File: src/rtl/next_pc_fetch_ctrl_pkg.sv
`default_nettype none
// ============================================================================
// Module   : next_pc_fetch_ctrl_pkg
// Brief    : Shared FSM state encoding and default widths for the fetch controller.
// Revision : 1.0  initial release
// ============================================================================
package next_pc_fetch_ctrl_pkg;

    localparam int c_ADDR_W_DEFAULT  = 8;
    localparam int c_INSTR_W_DEFAULT = 32;
    localparam int c_TIMEOUT_DEFAULT = 15;

    typedef enum logic [1:0] {
        S_ISSUE = 2'd0,
        S_REQ   = 2'd1,
        S_VALID = 2'd2,
        S_HALT  = 2'd3
    } fetch_state_e;

endpackage
`default_nettype wire

File: src/rtl/next_pc_fetch_ctrl_fetch_timeout_ctr.sv
`default_nettype none
// ============================================================================
// Module   : fetch_timeout_ctr
// Brief    : Saturating cycle counter with clear/enable; flags the last allowed cycle.
// Revision : 1.0  initial release
// ============================================================================
module fetch_timeout_ctr
    import next_pc_fetch_ctrl_pkg::*;
#(
    parameter int TIMEOUT = c_TIMEOUT_DEFAULT
) (
    input  logic clk_i,
    input  logic rst_ni,
    input  logic clr_i,
    input  logic en_i,
    output logic expired_o
);

    localparam int               c_CNT_W = $clog2(TIMEOUT + 1);
    localparam logic [c_CNT_W-1:0] c_LAST = c_CNT_W'(TIMEOUT - 1);

    logic [c_CNT_W-1:0] cnt_q;

    always_ff @(posedge clk_i or negedge rst_ni) begin
        if (!rst_ni) begin
            cnt_q <= '0;
        end else if (clr_i) begin
            cnt_q <= '0;
        end else if (en_i && (cnt_q != c_LAST)) begin
            cnt_q <= cnt_q + c_CNT_W'(1);
        end
    end

    // High during the TIMEOUT-th enabled cycle, i.e. the cycle that must not pass unacked.
    assign expired_o = (cnt_q == c_LAST);

endmodule
`default_nettype wire

File: src/rtl/next_pc_fetch_ctrl.sv
`default_nettype none
// ============================================================================
// Module   : next_pc_fetch_ctrl
// Brief    : Drives PC-register PCin, fetches over req/ack and hands words to decode
//            over valid/ready. Optional fetch watchdog enabled by FETCH_TIMEOUT_EN.
// Revision : 1.0  initial release
// ============================================================================
module next_pc_fetch_ctrl
    import next_pc_fetch_ctrl_pkg::*;
#(
    parameter int ADDR_W  = c_ADDR_W_DEFAULT,
    parameter int INSTR_W = c_INSTR_W_DEFAULT,
    parameter int TIMEOUT = c_TIMEOUT_DEFAULT
) (
    input  logic               clock_reg,
    input  logic               reset,
    input  logic [ADDR_W-1:0]  pc,
    output logic [ADDR_W-1:0]  pc_next,
    output logic               imem_req,
    output logic [ADDR_W-1:0]  imem_addr,
    input  logic               imem_ack,
    input  logic [INSTR_W-1:0] imem_data,
    output logic [INSTR_W-1:0] instr,
    output logic               instr_valid,
    input  logic               instr_ready,
    input  logic               br_valid,
    input  logic [ADDR_W-1:0]  br_target,
    input  logic               halt_req,
`ifdef FETCH_TIMEOUT_EN
    output logic               fetch_err,
`endif
    output logic               halted
);

    fetch_state_e       state_q, state_d;
    logic [ADDR_W-1:0]  fetch_addr_q, fetch_addr_d;
    logic [INSTR_W-1:0] instr_q, instr_d;
    logic               squash_q, squash_d;
    logic               w_timeout;

`ifdef FETCH_TIMEOUT_EN
    logic w_expired;
    logic fetch_err_q;

    fetch_timeout_ctr #(
        .TIMEOUT (TIMEOUT)
    ) u_timeout_ctr (
        .clk_i     (clock_reg),
        .rst_ni    (reset),
        .clr_i     (state_q == S_ISSUE),
        .en_i      ((state_q == S_REQ) && !imem_ack),
        .expired_o (w_expired)
    );

    // A redirect in the expiry cycle wins, so the error is only raised without one.
    assign w_timeout = (state_q == S_REQ) && !imem_ack && !br_valid && w_expired;

    always_ff @(posedge clock_reg or negedge reset) begin
        if (!reset) begin
            fetch_err_q <= 1'b0;
        end else if (w_timeout) begin
            fetch_err_q <= 1'b1;
        end
    end

    assign fetch_err = fetch_err_q;
`else
    logic w_unused_timeout;
    assign w_unused_timeout = (TIMEOUT > 0);
    assign w_timeout        = 1'b0;
`endif

    always_comb begin
        state_d      = state_q;
        fetch_addr_d = fetch_addr_q;
        instr_d      = instr_q;
        squash_d     = squash_q;
        pc_next      = pc;
        case (state_q)
            S_ISSUE: begin
                if (br_valid) begin
                    pc_next = br_target;
                end else begin
                    fetch_addr_d = pc;
                    state_d      = S_REQ;
                end
            end
            S_REQ: begin
                if (imem_ack) begin
                    if (squash_q || br_valid) begin
                        squash_d = 1'b0;
                        state_d  = S_ISSUE;
                        if (br_valid) begin
                            pc_next = br_target;
                        end
                    end else begin
                        instr_d = imem_data;
                        pc_next = fetch_addr_q + ADDR_W'(1);
                        state_d = S_VALID;
                    end
                end else if (br_valid) begin
                    // The outstanding request keeps its old address; its data is dropped on ack.
                    pc_next  = br_target;
                    squash_d = 1'b1;
                end else if (w_timeout) begin
                    squash_d = 1'b0;
                    state_d  = S_HALT;
                end
            end
            S_VALID: begin
                if (br_valid) begin
                    pc_next = br_target;
                    state_d = S_ISSUE;
                end else if (instr_ready) begin
                    state_d = halt_req ? S_HALT : S_ISSUE;
                end
            end
            S_HALT: begin
                if (br_valid) begin
                    pc_next = br_target;
                    state_d = S_ISSUE;
                end
            end
            default: begin
                state_d = S_ISSUE;
            end
        endcase
    end

    always_ff @(posedge clock_reg or negedge reset) begin
        if (!reset) begin
            state_q      <= S_ISSUE;
            fetch_addr_q <= '0;
            instr_q      <= '0;
            squash_q     <= 1'b0;
        end else begin
            state_q      <= state_d;
            fetch_addr_q <= fetch_addr_d;
            instr_q      <= instr_d;
            squash_q     <= squash_d;
        end
    end

    assign imem_req    = (state_q == S_REQ);
    assign imem_addr   = fetch_addr_q;
    assign instr       = instr_q;
    assign instr_valid = (state_q == S_VALID);
    assign halted      = (state_q == S_HALT);

endmodule
`default_nettype wire

File: config.mk
export PLATFORM = asap7
export DESIGN_NAME = next_pc_fetch_ctrl
export DESIGN_NICKNAME = d
export VERILOG_FILES = /design/src/rtl/next_pc_fetch_ctrl_pkg.sv /design/src/rtl/next_pc_fetch_ctrl_fetch_timeout_ctr.sv /design/src/rtl/next_pc_fetch_ctrl.sv
export SDC_FILE = /design/constraint.sdc
export NUM_CORES = 1
export LEC_CHECK = 0
export BUFFER_PORTS_ARGS = -buffer_cell BUFx2_ASAP7_75t_R
export CORE_ASPECT_RATIO = 0.7
export CORE_MARGIN = 1
export CORE_UTILIZATION = 53
export CORNER = BC
export CTS_CLUSTER_SIZE = 28
export DETAILED_ROUTE_END_ITERATION = 6
export PLACE_DENSITY = 0.83
export SYNTH_ARGS = -nofsm -noshare
export SYNTH_HDL_FRONTEND = slang
export SYNTH_SLANG_ARGS = --single-unit
File: constraint.sdc
# times in ps, capacitances in fF
create_clock -name clock_reg -period 300 [get_ports clock_reg]
set_clock_uncertainty 15 [all_clocks]
set_input_delay 45 -clock clock_reg [delete_from_list [all_inputs] [get_ports clock_reg]]
set_output_delay 45 -clock clock_reg [all_outputs]
set_load 3 [all_outputs]
* After elaboration in Yosys (flattened, before gate mapping)
Index checks and enable logic that the tools add are counted.
Operators by class: add/sub/neg operators 1, eq/ne operators 8, multiplexer cells 15, bitwise operators 2, reduce and logical (&&, ||, !) cells 8
Operators by type and width (number):
- two-way mux 8 bit | 3
- case mux 8 bit (2 select lines) | 1
- two-way mux 2 bit | 7
- adder 8 x 1 -> 8 bit (second input constant) | 1
- case mux 2 bit (4 select lines) | 1
- AND reduction 3 bit | 2
- equality test 2 bit (second input constant) | 2
- != test 2 x 1 -> 1 bit (second input constant) | 2
- != test 2 bit (second input constant) | 2
- AND reduction 4 bit | 1
- two-way mux 1 bit | 3
- != test 3 x 1 -> 1 bit (second input constant) | 1
- OR reduction 3 bit | 1
- equality test 2 x 1 -> 1 bit (second input constant) | 1
- logical NOT 2 bit | 1
- NOT 1 bit | 2
- AND reduction 2 bit | 1
- nonzero test 2 bit | 1
- logical OR 1 bit | 1
Word-level totals: bits in registers 43, output and inout port bits 51, logic and storage cells 38

* Logic depth before layout (Yosys ltp)
Gate-level depths: netlist of the first run.
depth in word-level cells 4, depth in mapped cells 7, mapped depth without buffers 4

* Least setup slack after synthesis of the first run
Ideal clock, no wire load.
kind reg-to-output, start reg fetch_addr_q[0] (netlist: imem_addr[0]), end out pc_next[7], arrival 168.4 ps, required time 240.0 ps, path slack 71.6 ps, stages on the path, launching flop included 5, buffers on the path 0, path through DFFASRHQNx1 > OR4x2 > OR4x1 > OA21x2 > AO22x2
On the way: word-level cells in the longest chain between the ends 4
RTL lines:
- start, declared | RTL line next_pc_fetch_ctrl.sv:36 | logic [ADDR_W-1:0] fetch_addr_q, fetch_addr_d;
- start signal, assigned | RTL line next_pc_fetch_ctrl.sv:138 | fetch_addr_q <= fetch_addr_d;
- adder 8 x 1 -> 8 bit | RTL line next_pc_fetch_ctrl.sv:98 | pc_next = fetch_addr_q + ADDR_W'(1);
- two-way mux 8 bit | RTL line next_pc_fetch_ctrl.sv:90 | if (squash_q || br_valid) begin
- two-way mux 8 bit | RTL line next_pc_fetch_ctrl.sv:89 | if (imem_ack) begin
- case mux 8 bit (2 select lines) | RTL line next_pc_fetch_ctrl.sv:79 | case (state_q)
- end, declared | RTL line next_pc_fetch_ctrl.sv:18 | output logic [ADDR_W-1:0] pc_next,
No other way between the ends.

* Worst setup path in the final report of the first run
start reg fetch_addr_q[1] (netlist: imem_addr[1]), end out pc_next[7]
The elaborated chain is that of the path after synthesis.

==> impl_metrics.env, run 1 <==
export IMPL_vias=2650
export IMPL_ff2ff_setup_slack_ps=69
export IMPL_pwr_share_seq=0.384
export IMPL_maxCapViolCount=0
export IMPL_holdPathStages=2
export IMPL_final_util=0.757
export IMPL_synth_most_common_cell="AO21x1"
export IMPL_clockRootBuffer="BUFx2"
export IMPL_switching_share=0.391
export IMPL_track_usage=0.0885
export IMPL_hold_viol_final=0
export IMPL_avgSynthCellArea_um2=0.133
export IMPL_clock_sink_count=43
export IMPL_async_reset_ff_frac=1.00
export IMPL_ff_latch_area_um2=16.3
export IMPL_worstRegToRegCells=5
export IMPL_hold_ws_ps=2.31
export IMPL_syn_to_final_growth_pct=34.6
export IMPL_hold_path_class="input pin to register"
export IMPL_peakVddDrop_v=0.0106
export IMPL_top_layer="M5"
export IMPL_max_freq_ghz=3.39
export IMPL_ys_warn_count=1
export IMPL_yosysSeqAreaShare=0.503
export IMPL_route_detailed_drc=0
export IMPL_detailed_place_hpwl_um=545
export IMPL_drive_above_1_share=0.455
export IMPL_finalCritPeriodShare=0.983
export IMPL_relSlewSlack=0.545
export IMPL_multi_input_area_um2=12.6
export IMPL_setup_viol=0
export IMPL_cp_start_kind="register"
export IMPL_grt_pass1_wl_um=1080
export IMPL_dr_wl_m4_um=127
export IMPL_num_antenna_cells=0
export IMPL_ys_ff_latch=43
export IMPL_grt_overflow_total=0
export IMPL_first_pass_iters=3
export IMPL_fin_crit_ps=295
export IMPL_die_x_um=11.3
export IMPL_core_um2=57.7
export IMPL_power_density_nw_per_um2=25300
export IMPL_drt_initial_drc_count=66
export IMPL_status="finished clean"
export IMPL_start_util=0.562
export IMPL_critical_path_class="register to output port"
export IMPL_grt_pass1_vias=2450
export IMPL_synth_top_area_share=0.503
export IMPL_port_buffers=104
export IMPL_fp_row_count=23
export IMPL_numCtsBuffers=5
export IMPL_synthesis_area_um2=32.4
export IMPL_fin_nets=449
export IMPL_worstPathMaxFanout=6
export IMPL_die_area_um2=97.0
export IMPL_dieHeight_um=8.54
export IMPL_io_pins=105
export IMPL_power_internal_uw=672
export IMPL_synth_commonest_cells="AO21x1, AND2x2, INVx1"
export IMPL_crit_path_end_kind="output port"
export IMPL_grt_max_degree=44
export IMPL_clockPowerShare=0.113
export IMPL_ant_nets=0
export IMPL_worstMarginPinSlew_ps=146
export IMPL_p_comb_frac=0.503
export IMPL_synthTopCellsByArea="DFFASRHQNx1, AO21x1, AND2x2"
export IMPL_yosys_most_used_dff="DFFASRHQNx1"
export IMPL_ys_types=26
export IMPL_vias_per_cell=6.00
export IMPL_slew_violations=0
export IMPL_totalWireLength_um=712
export IMPL_worstPathArrival_ps=235
export IMPL_p_leak_uw=0.0209
export IMPL_fin_setup_tns_ps=0
export IMPL_cts_htree_levels=2
export IMPL_clk_pin_slew_worst_paths_ps=30
export IMPL_gp_congestion=0.551
export IMPL_required_ps=240
export IMPL_cts_tree="done"
export IMPL_wl_m3_um=287
export IMPL_synth_top_cell_by_area="DFFASRHQNx1"
export IMPL_rsz0062_at_grt="false"
export IMPL_p_switching_uw=431
export IMPL_syn_inst=244
export IMPL_fillers=345
export IMPL_clock_latency_ps=40
export IMPL_m2_length_um=251
export IMPL_cts_buffer_depth=2
export IMPL_wl_per_cell_um=1.61
[placed cells by master, fill, tap and decap left out, drive strengths merged]
master / netlist / layout
OR4: 2 / 2
AOI21: 1 / 1
TIEHI: 1 / 43
NAND2: 5 / 5
XOR2: 1 / 1
OR3: 4 / 4
OR5: 1 / 1
DFFASRHQN: 43 / 43
AND2: 45 / 45
OAI21: 1 / 1
OA21: 2 / 2
INV: 47 / 48
AO22: 3 / 3
AND3: 5 / 5
NOR2: 10 / 10
AO221: 1 / 1
AND5: 1 / 1
BUF: 15 / 124
AO21: 56 / 56
[state kept, by name, summed over array words and instances, names as in the netlist]
register	count
imem_addr	8
instr	32
squash_q	1
state_q	2
[what timing repair did]
item                       CTS  global route
setup endpoints to repair    0             1
hold buffers                 0             7
resized for setup            0             0
hold endpoints to repair     0             7
setup buffers                0             2
[metrics by stage]
step                setup WS [ps]  power [uW]  area (um2)  instances
global placement             52.5         972        42.2        425
CTS                          4.30        1100        43.0        433
detailed placement           50.8         976        42.2        425
finish                       4.97        1100        43.7        442
floorplan                    71.6         821        34.3        286
global route                0.418        1140        43.7        442
[final timing paths]
path | startpoint | end
hold reg to reg | squash_q | squash_q
hold / removal | pc[6] | imem_addr[6]
max in group asynchronous | reset | instr[21]
setup / recovery | imem_addr[1] | pc_next[7]
min in group asynchronous | reset | instr[4]
setup reg to reg | state_q[0] | instr[20]
[power groups by stage]
stage                     logic, uW  clock network [uW]  registers (uW)
after global routing            579                 132             428
final                           555                 125             423
after floorplan                 411                   0             410
after CTS                       548                 126             423
after global placement          543                   0             429
after detailed placement        546                   0             430
[worst max-delay path, cell delays in order (launching register included)]
cell	delay, ps
DFFASRHQNx1	58
OR4x2	45
OR4x1	35
OA21x2	20
AO22x2	18
BUFx2	17
[area by class of cell]
type,instances,share of cell area
Sequential cell,43,0.373
Tap cell,46,0.0307
Multi-Input combinational cell,138,0.289
Tie cell,43,0.0431
Clock buffer,7,0.0164
Clock inverter,1,0.00200
Inverter,47,0.0481
Timing Repair Buffer,117,0.197
[per-layer routing]
layer / vias to the layer above / global-route usage
M1: 1015 / -
M2: 1356 / 0.202
M3: 229 / 0.153
M4: 50 / 0.0530
M5: 0 / 0.0322
M6: 0 / 0
M7: - / 0
[kinds of logic (layout without fill, tap and decap cells)]
| logic type | Yosys count | after routing | share of synthesized area |
|---|---|---|---|
| other | 1 | 43 | 0.00135 |
| AOI/OAI and AO/OA | 64 | 64 | 0.183 |
| xor gates and xnor gates | 1 | 1 | 0.00495 |
| and+or+nand+nor | 73 | 73 | 0.201 |
| buffers and inverters | 62 | 172 | 0.107 |
| DFF | 43 | 43 | 0.503 |
(Power assumes the default switching activity.)
==> run 2: changes to the inputs <==
PLACE_DENSITY = 0.86   (was 0.83)
==> impl_metrics.env, run 2 (synthesis gave the netlist of run 1 again) <==
export IMPL_final_util=0.757
export IMPL_die_x_um=11.3
export IMPL_final_area_um2=43.7
export IMPL_p_leak_uw=0.0211
export IMPL_top_layer="M5"
export IMPL_power_density_nw_per_um2=25600
export IMPL_drive_above_1_share=0.453
export IMPL_crit_path_end_kind="output port"
export IMPL_ff_latch_area_um2=16.3
export IMPL_status="finished clean"
export IMPL_relSlewSlack=0.521
export IMPL_finalCritPeriodShare=0.975
export IMPL_grt_pass1_wl_um=1130
export IMPL_die_area_um2=97.0
export IMPL_clockRootBuffer="BUFx2"
export IMPL_cts_buffer_depth=2
export IMPL_grt_pass1_vias=2500
export IMPL_dp_cells=426
export IMPL_io_pins=105
export IMPL_dieHeight_um=8.54
export IMPL_fin_cells=441
export IMPL_grt_max_degree=44
export IMPL_clock_latency_ps=39
export IMPL_holdCritStartpoint="pc[6]"
export IMPL_cts_resized=0
export IMPL_place_area_um2=42.3
export IMPL_largest_reg_flops=32
export IMPL_core_um2=57.7
export IMPL_clk_pin_slew_worst_paths_ps=27
export IMPL_hold_viol_final=0
export IMPL_required_ps=240
export IMPL_cts_htree_levels=2
export IMPL_numCtsBuffers=5
export IMPL_layout_common_cells="BUFx2, AO21x1, INVx1, AND2x2"
export IMPL_setup_viol=0
export IMPL_worstPathArrival_ps=233
export IMPL_first_pass_iters=4
export IMPL_wl_m3_um=307
export IMPL_fin_crit_ps=293
export IMPL_fin_nets=449
export IMPL_cp_startpoint="imem_addr[3]"
export IMPL_peakVddDrop_v=0.0112
export IMPL_detailed_place_hpwl_um=557
export IMPL_fp_row_count=23
export IMPL_layout_commonest_cell="BUFx2"
export IMPL_wl_per_cell_um=1.65
export IMPL_port_buffers=104
export IMPL_totalWireLength_um=727
export IMPL_dr_wl_m4_um=121
export IMPL_max_freq_ghz=3.42
export IMPL_m2_length_um=252
export IMPL_multi_input_area_um2=12.6
export IMPL_start_util=0.562
export IMPL_track_usage=0.0924
export IMPL_hold_ws_ps=1.78
export IMPL_clock_sink_count=43
export IMPL_drt_initial_drc_count=46
export IMPL_slew_violations=0
export IMPL_critical_path_class="register to output port"
export IMPL_grt_overflow_total=0
export IMPL_timing_rr_start="state_q[0]"
export IMPL_worstMarginPinSlew_ps=153
export IMPL_syn_to_final_growth_pct=34.7
export IMPL_vias=2643
export IMPL_fillers=338
export IMPL_gp_congestion=0.547
export IMPL_num_antenna_cells=0
export IMPL_hold_path_class="input pin to register"
export IMPL_ant_nets=0
export IMPL_route_detailed_drc=0
export IMPL_worstPathMaxFanout=6
export IMPL_cp_start_kind="register"
export IMPL_vias_per_cell=5.99
export IMPL_fin_setup_tns_ps=0
export IMPL_maxCapViolCount=0
export IMPL_cts_tree="done"
-- run 2: cell types whose count changed in the layout (fill, tap and decap cells not counted), sizes merged --
cell	delta
INV	-1
-- run 2: per-stage QoR --
stage               worst slack (ps)  power, uW
floorplan                       71.6        821
global placement                51.7        971
detailed placement              48.7        979
CTS                             3.68       1100
global route                  -0.135       1150
finish                          7.39       1120
-- run 2: power breakdown --
group	internal, uW	total, uW	switching, uW
clock	60.2	126	66.2
combinational	269	567	298
sequential	354	422	68.1
-- run 2: area by class of cell --
cell class / instances / share of cell area
well taps: 46 / 0.0307
multi-input cells: 138 / 0.289
flip-flops and latches: 43 / 0.373
repair buffers: 117 / 0.198
tie cells: 43 / 0.0431
clock buffers: 7 / 0.0177
inverters: 47 / 0.0481
-- run 2: routing by layer --
metal | track usage | vias to the layer above
M7 | 0 | -
M6 | 0 | 0
M5 | 0.0341 | 0
M4 | 0.0471 | 60
M2 | 0.209 | 1351
M3 | 0.168 | 218
M1 | - | 1014
-- run 2: repair_timing --
action	CTS	global route
endpoints found under the setup margin	0	2
setup buffers	0	4
hold buffers	0	4
hold endpoints to repair	0	4
-- run 2: path summary, 6_finish.rpt --
path,to,slack [ps],cells past startpoint
min in group asynchronous,imem_addr[4],8,1
max in group asynchronous,imem_addr[1],225,1
worst max register to register,instr[21],65,5
worst min-delay path,imem_addr[6],2,2
worst max-delay path,pc_next[7],7,5
worst min register to register,squash_q,29,1
-- run 2: critical path: stages (launching register included) --
cell and delay (ps):
DFFASRHQNx1 57, OR4x2 44, OR4x1 35, OA21x2 20, AO22x2 18, BUFx2 17
==> run 3: changes to the inputs <==
CELL_PAD_IN_SITES_DETAIL_PLACEMENT = 1   (was unset)
CELL_PAD_IN_SITES_GLOBAL_PLACEMENT = 2   (was unset)
CORE_UTILIZATION = 32   (was 53)
PLACE_DENSITY = unset   (was 0.86)
PLACE_DENSITY_LB_ADDON = 0.1   (was unset)
==> impl_metrics.env, run 3 (synthesis gave the netlist of run 1 again) <==
export IMPL_cp_start_kind="register"
export IMPL_fillers=741
export IMPL_max_freq_ghz=3.41
export IMPL_critical_path_class="register to output port"
export IMPL_num_antenna_cells=0
export IMPL_required_ps=240
export IMPL_hold_path_class="input pin to asynchronous set/reset pin"
export IMPL_fin_crit_ps=293
export IMPL_fin_cells=458
export IMPL_drive_above_1_share=0.457
export IMPL_numCtsBuffers=5
export IMPL_cp_startpoint="imem_addr[1]"
export IMPL_status="finished clean"
export IMPL_hold_ws_ps=4.78
export IMPL_cp_slowest_cell="DFFASRHQNx1"
export IMPL_track_usage=0.0652
export IMPL_vias_per_cell=5.69
export IMPL_maxCapViolCount=0
export IMPL_largest_reg_flops=32
export IMPL_dp_cells=440
export IMPL_worstPathArrival_ps=233
export IMPL_p_leak_uw=0.0213
export IMPL_first_pass_iters=4
export IMPL_route_detailed_drc=0
export IMPL_io_pins=105
export IMPL_finalCritPeriodShare=0.977
export IMPL_wl_m3_um=299
export IMPL_m2_length_um=352
export IMPL_dieHeight_um=10.4
export IMPL_hold_viol_final=0
export IMPL_grt_pass1_vias=2468
export IMPL_fp_row_count=30
export IMPL_gp_congestion=0.522
export IMPL_timing_rr_start="state_q[0]"
export IMPL_ant_nets=0
export IMPL_port_buffers=104
export IMPL_grt_overflow_total=0
export IMPL_drt_initial_drc_count=55
export IMPL_die_area_um2=146
export IMPL_grt_max_degree=44
export IMPL_slew_violations=0
export IMPL_peakVddDrop_v=0.00409
export IMPL_wl_per_cell_um=1.70
export IMPL_start_util=0.334
export IMPL_cpPeakStageDelay_ps=55
export IMPL_clock_latency_ps=42
export IMPL_core_um2=97.1
export IMPL_worstPathMaxFanout=6
export IMPL_worstMarginPinSlew_ps=160
export IMPL_grt_pass1_wl_um=1200
export IMPL_dr_wl_m4_um=74
export IMPL_worst_path_buf_inv=1
export IMPL_setup_viol=0
export IMPL_cts_tree="done"
export IMPL_path_cells="OR4x2, OR4x1, OA21x2, AO22x2, BUFx2"
export IMPL_place_ws_ps=50.1
export IMPL_clockRootBuffer="BUFx4"
export IMPL_power_density_nw_per_um2=25200
export IMPL_syn_to_final_growth_pct=36.8
export IMPL_totalWireLength_um=777
export IMPL_die_x_um=14.0
export IMPL_power_uw=1120
export IMPL_crit_path_end_kind="output port"
export IMPL_crit_family="simple AND/OR/NAND/NOR gates"
export IMPL_rsz0062_at_grt="false"
export IMPL_layout_commonest_cell="BUFx2"
export IMPL_detailed_place_hpwl_um=602
export IMPL_clk_pin_slew_worst_paths_ps=17
export IMPL_fin_nets=451
export IMPL_cts_htree_levels=2
export IMPL_clock_sink_count=43
export IMPL_cts_buffer_depth=2
export IMPL_fin_ws_ps=6.92
export IMPL_layout_common_cells="BUFx2, AO21x1, INVx1, AND2x2"
export IMPL_fin_setup_tns_ps=0
export IMPL_vias=2604
export IMPL_relSlewSlack=0.501
## run 3: metal layers
| layer | GRT usage | part of all wire | vias up |
|---|---|---|---|
| M3 | 0.102 | 0.38 | 139 |
| M1 | - | - | 1019 |
| M7 | 0 | 0 | - |
| M6 | 0 | 0 | 0 |
| M5 | 0.0292 | 0.066 | 0 |
| M2 | 0.158 | 0.45 | 1385 |
| M4 | 0.0355 | 0.095 | 61 |
## run 3: area by class of cell
class | instances | area (um2) | share of cell area
Sequential cell | 43 | 16.3 | 0.367
Multi-Input combinational cell | 138 | 12.6 | 0.284
Timing Repair Buffer | 119 | 8.84 | 0.199
Inverter | 47 | 2.10 | 0.0473
Tie cell | 43 | 1.88 | 0.0424
Tap cell | 60 | 1.75 | 0.0394
Clock buffer | 8 | 0.889 | 0.0200
## run 3: metrics by stage
step	util	cell area [um2]
detailed placement	0.440	42.7
floorplan	-	34.3
CTS	0.452	43.9
finish	0.457	44.4
global route	0.457	44.4
global placement	0.440	42.7
## run 3: path summary, 6_finish.rpt
kind	to	slack, ps	cells past startpoint
worst min register to register	squash_q	28	1
worst min-delay path	imem_addr[2]	5	1
max in group asynchronous	imem_addr[6]	225	1
worst max-delay path	pc_next[7]	7	5
min in group clock_reg	instr[0]	9	3
worst max register to register	instr[16]	70	5
## run 3: timing repair
item                       CTS  global route
setup endpoints to repair    0             2
hold endpoints to repair     4             4
setup buffers                0             2
hold buffers                 4             4
resized for setup            0             0
## run 3: power breakdown
part	switching, uW	internal, uW
Sequential	68.8	355
Clock	67.5	70.9
Combinational	293	265
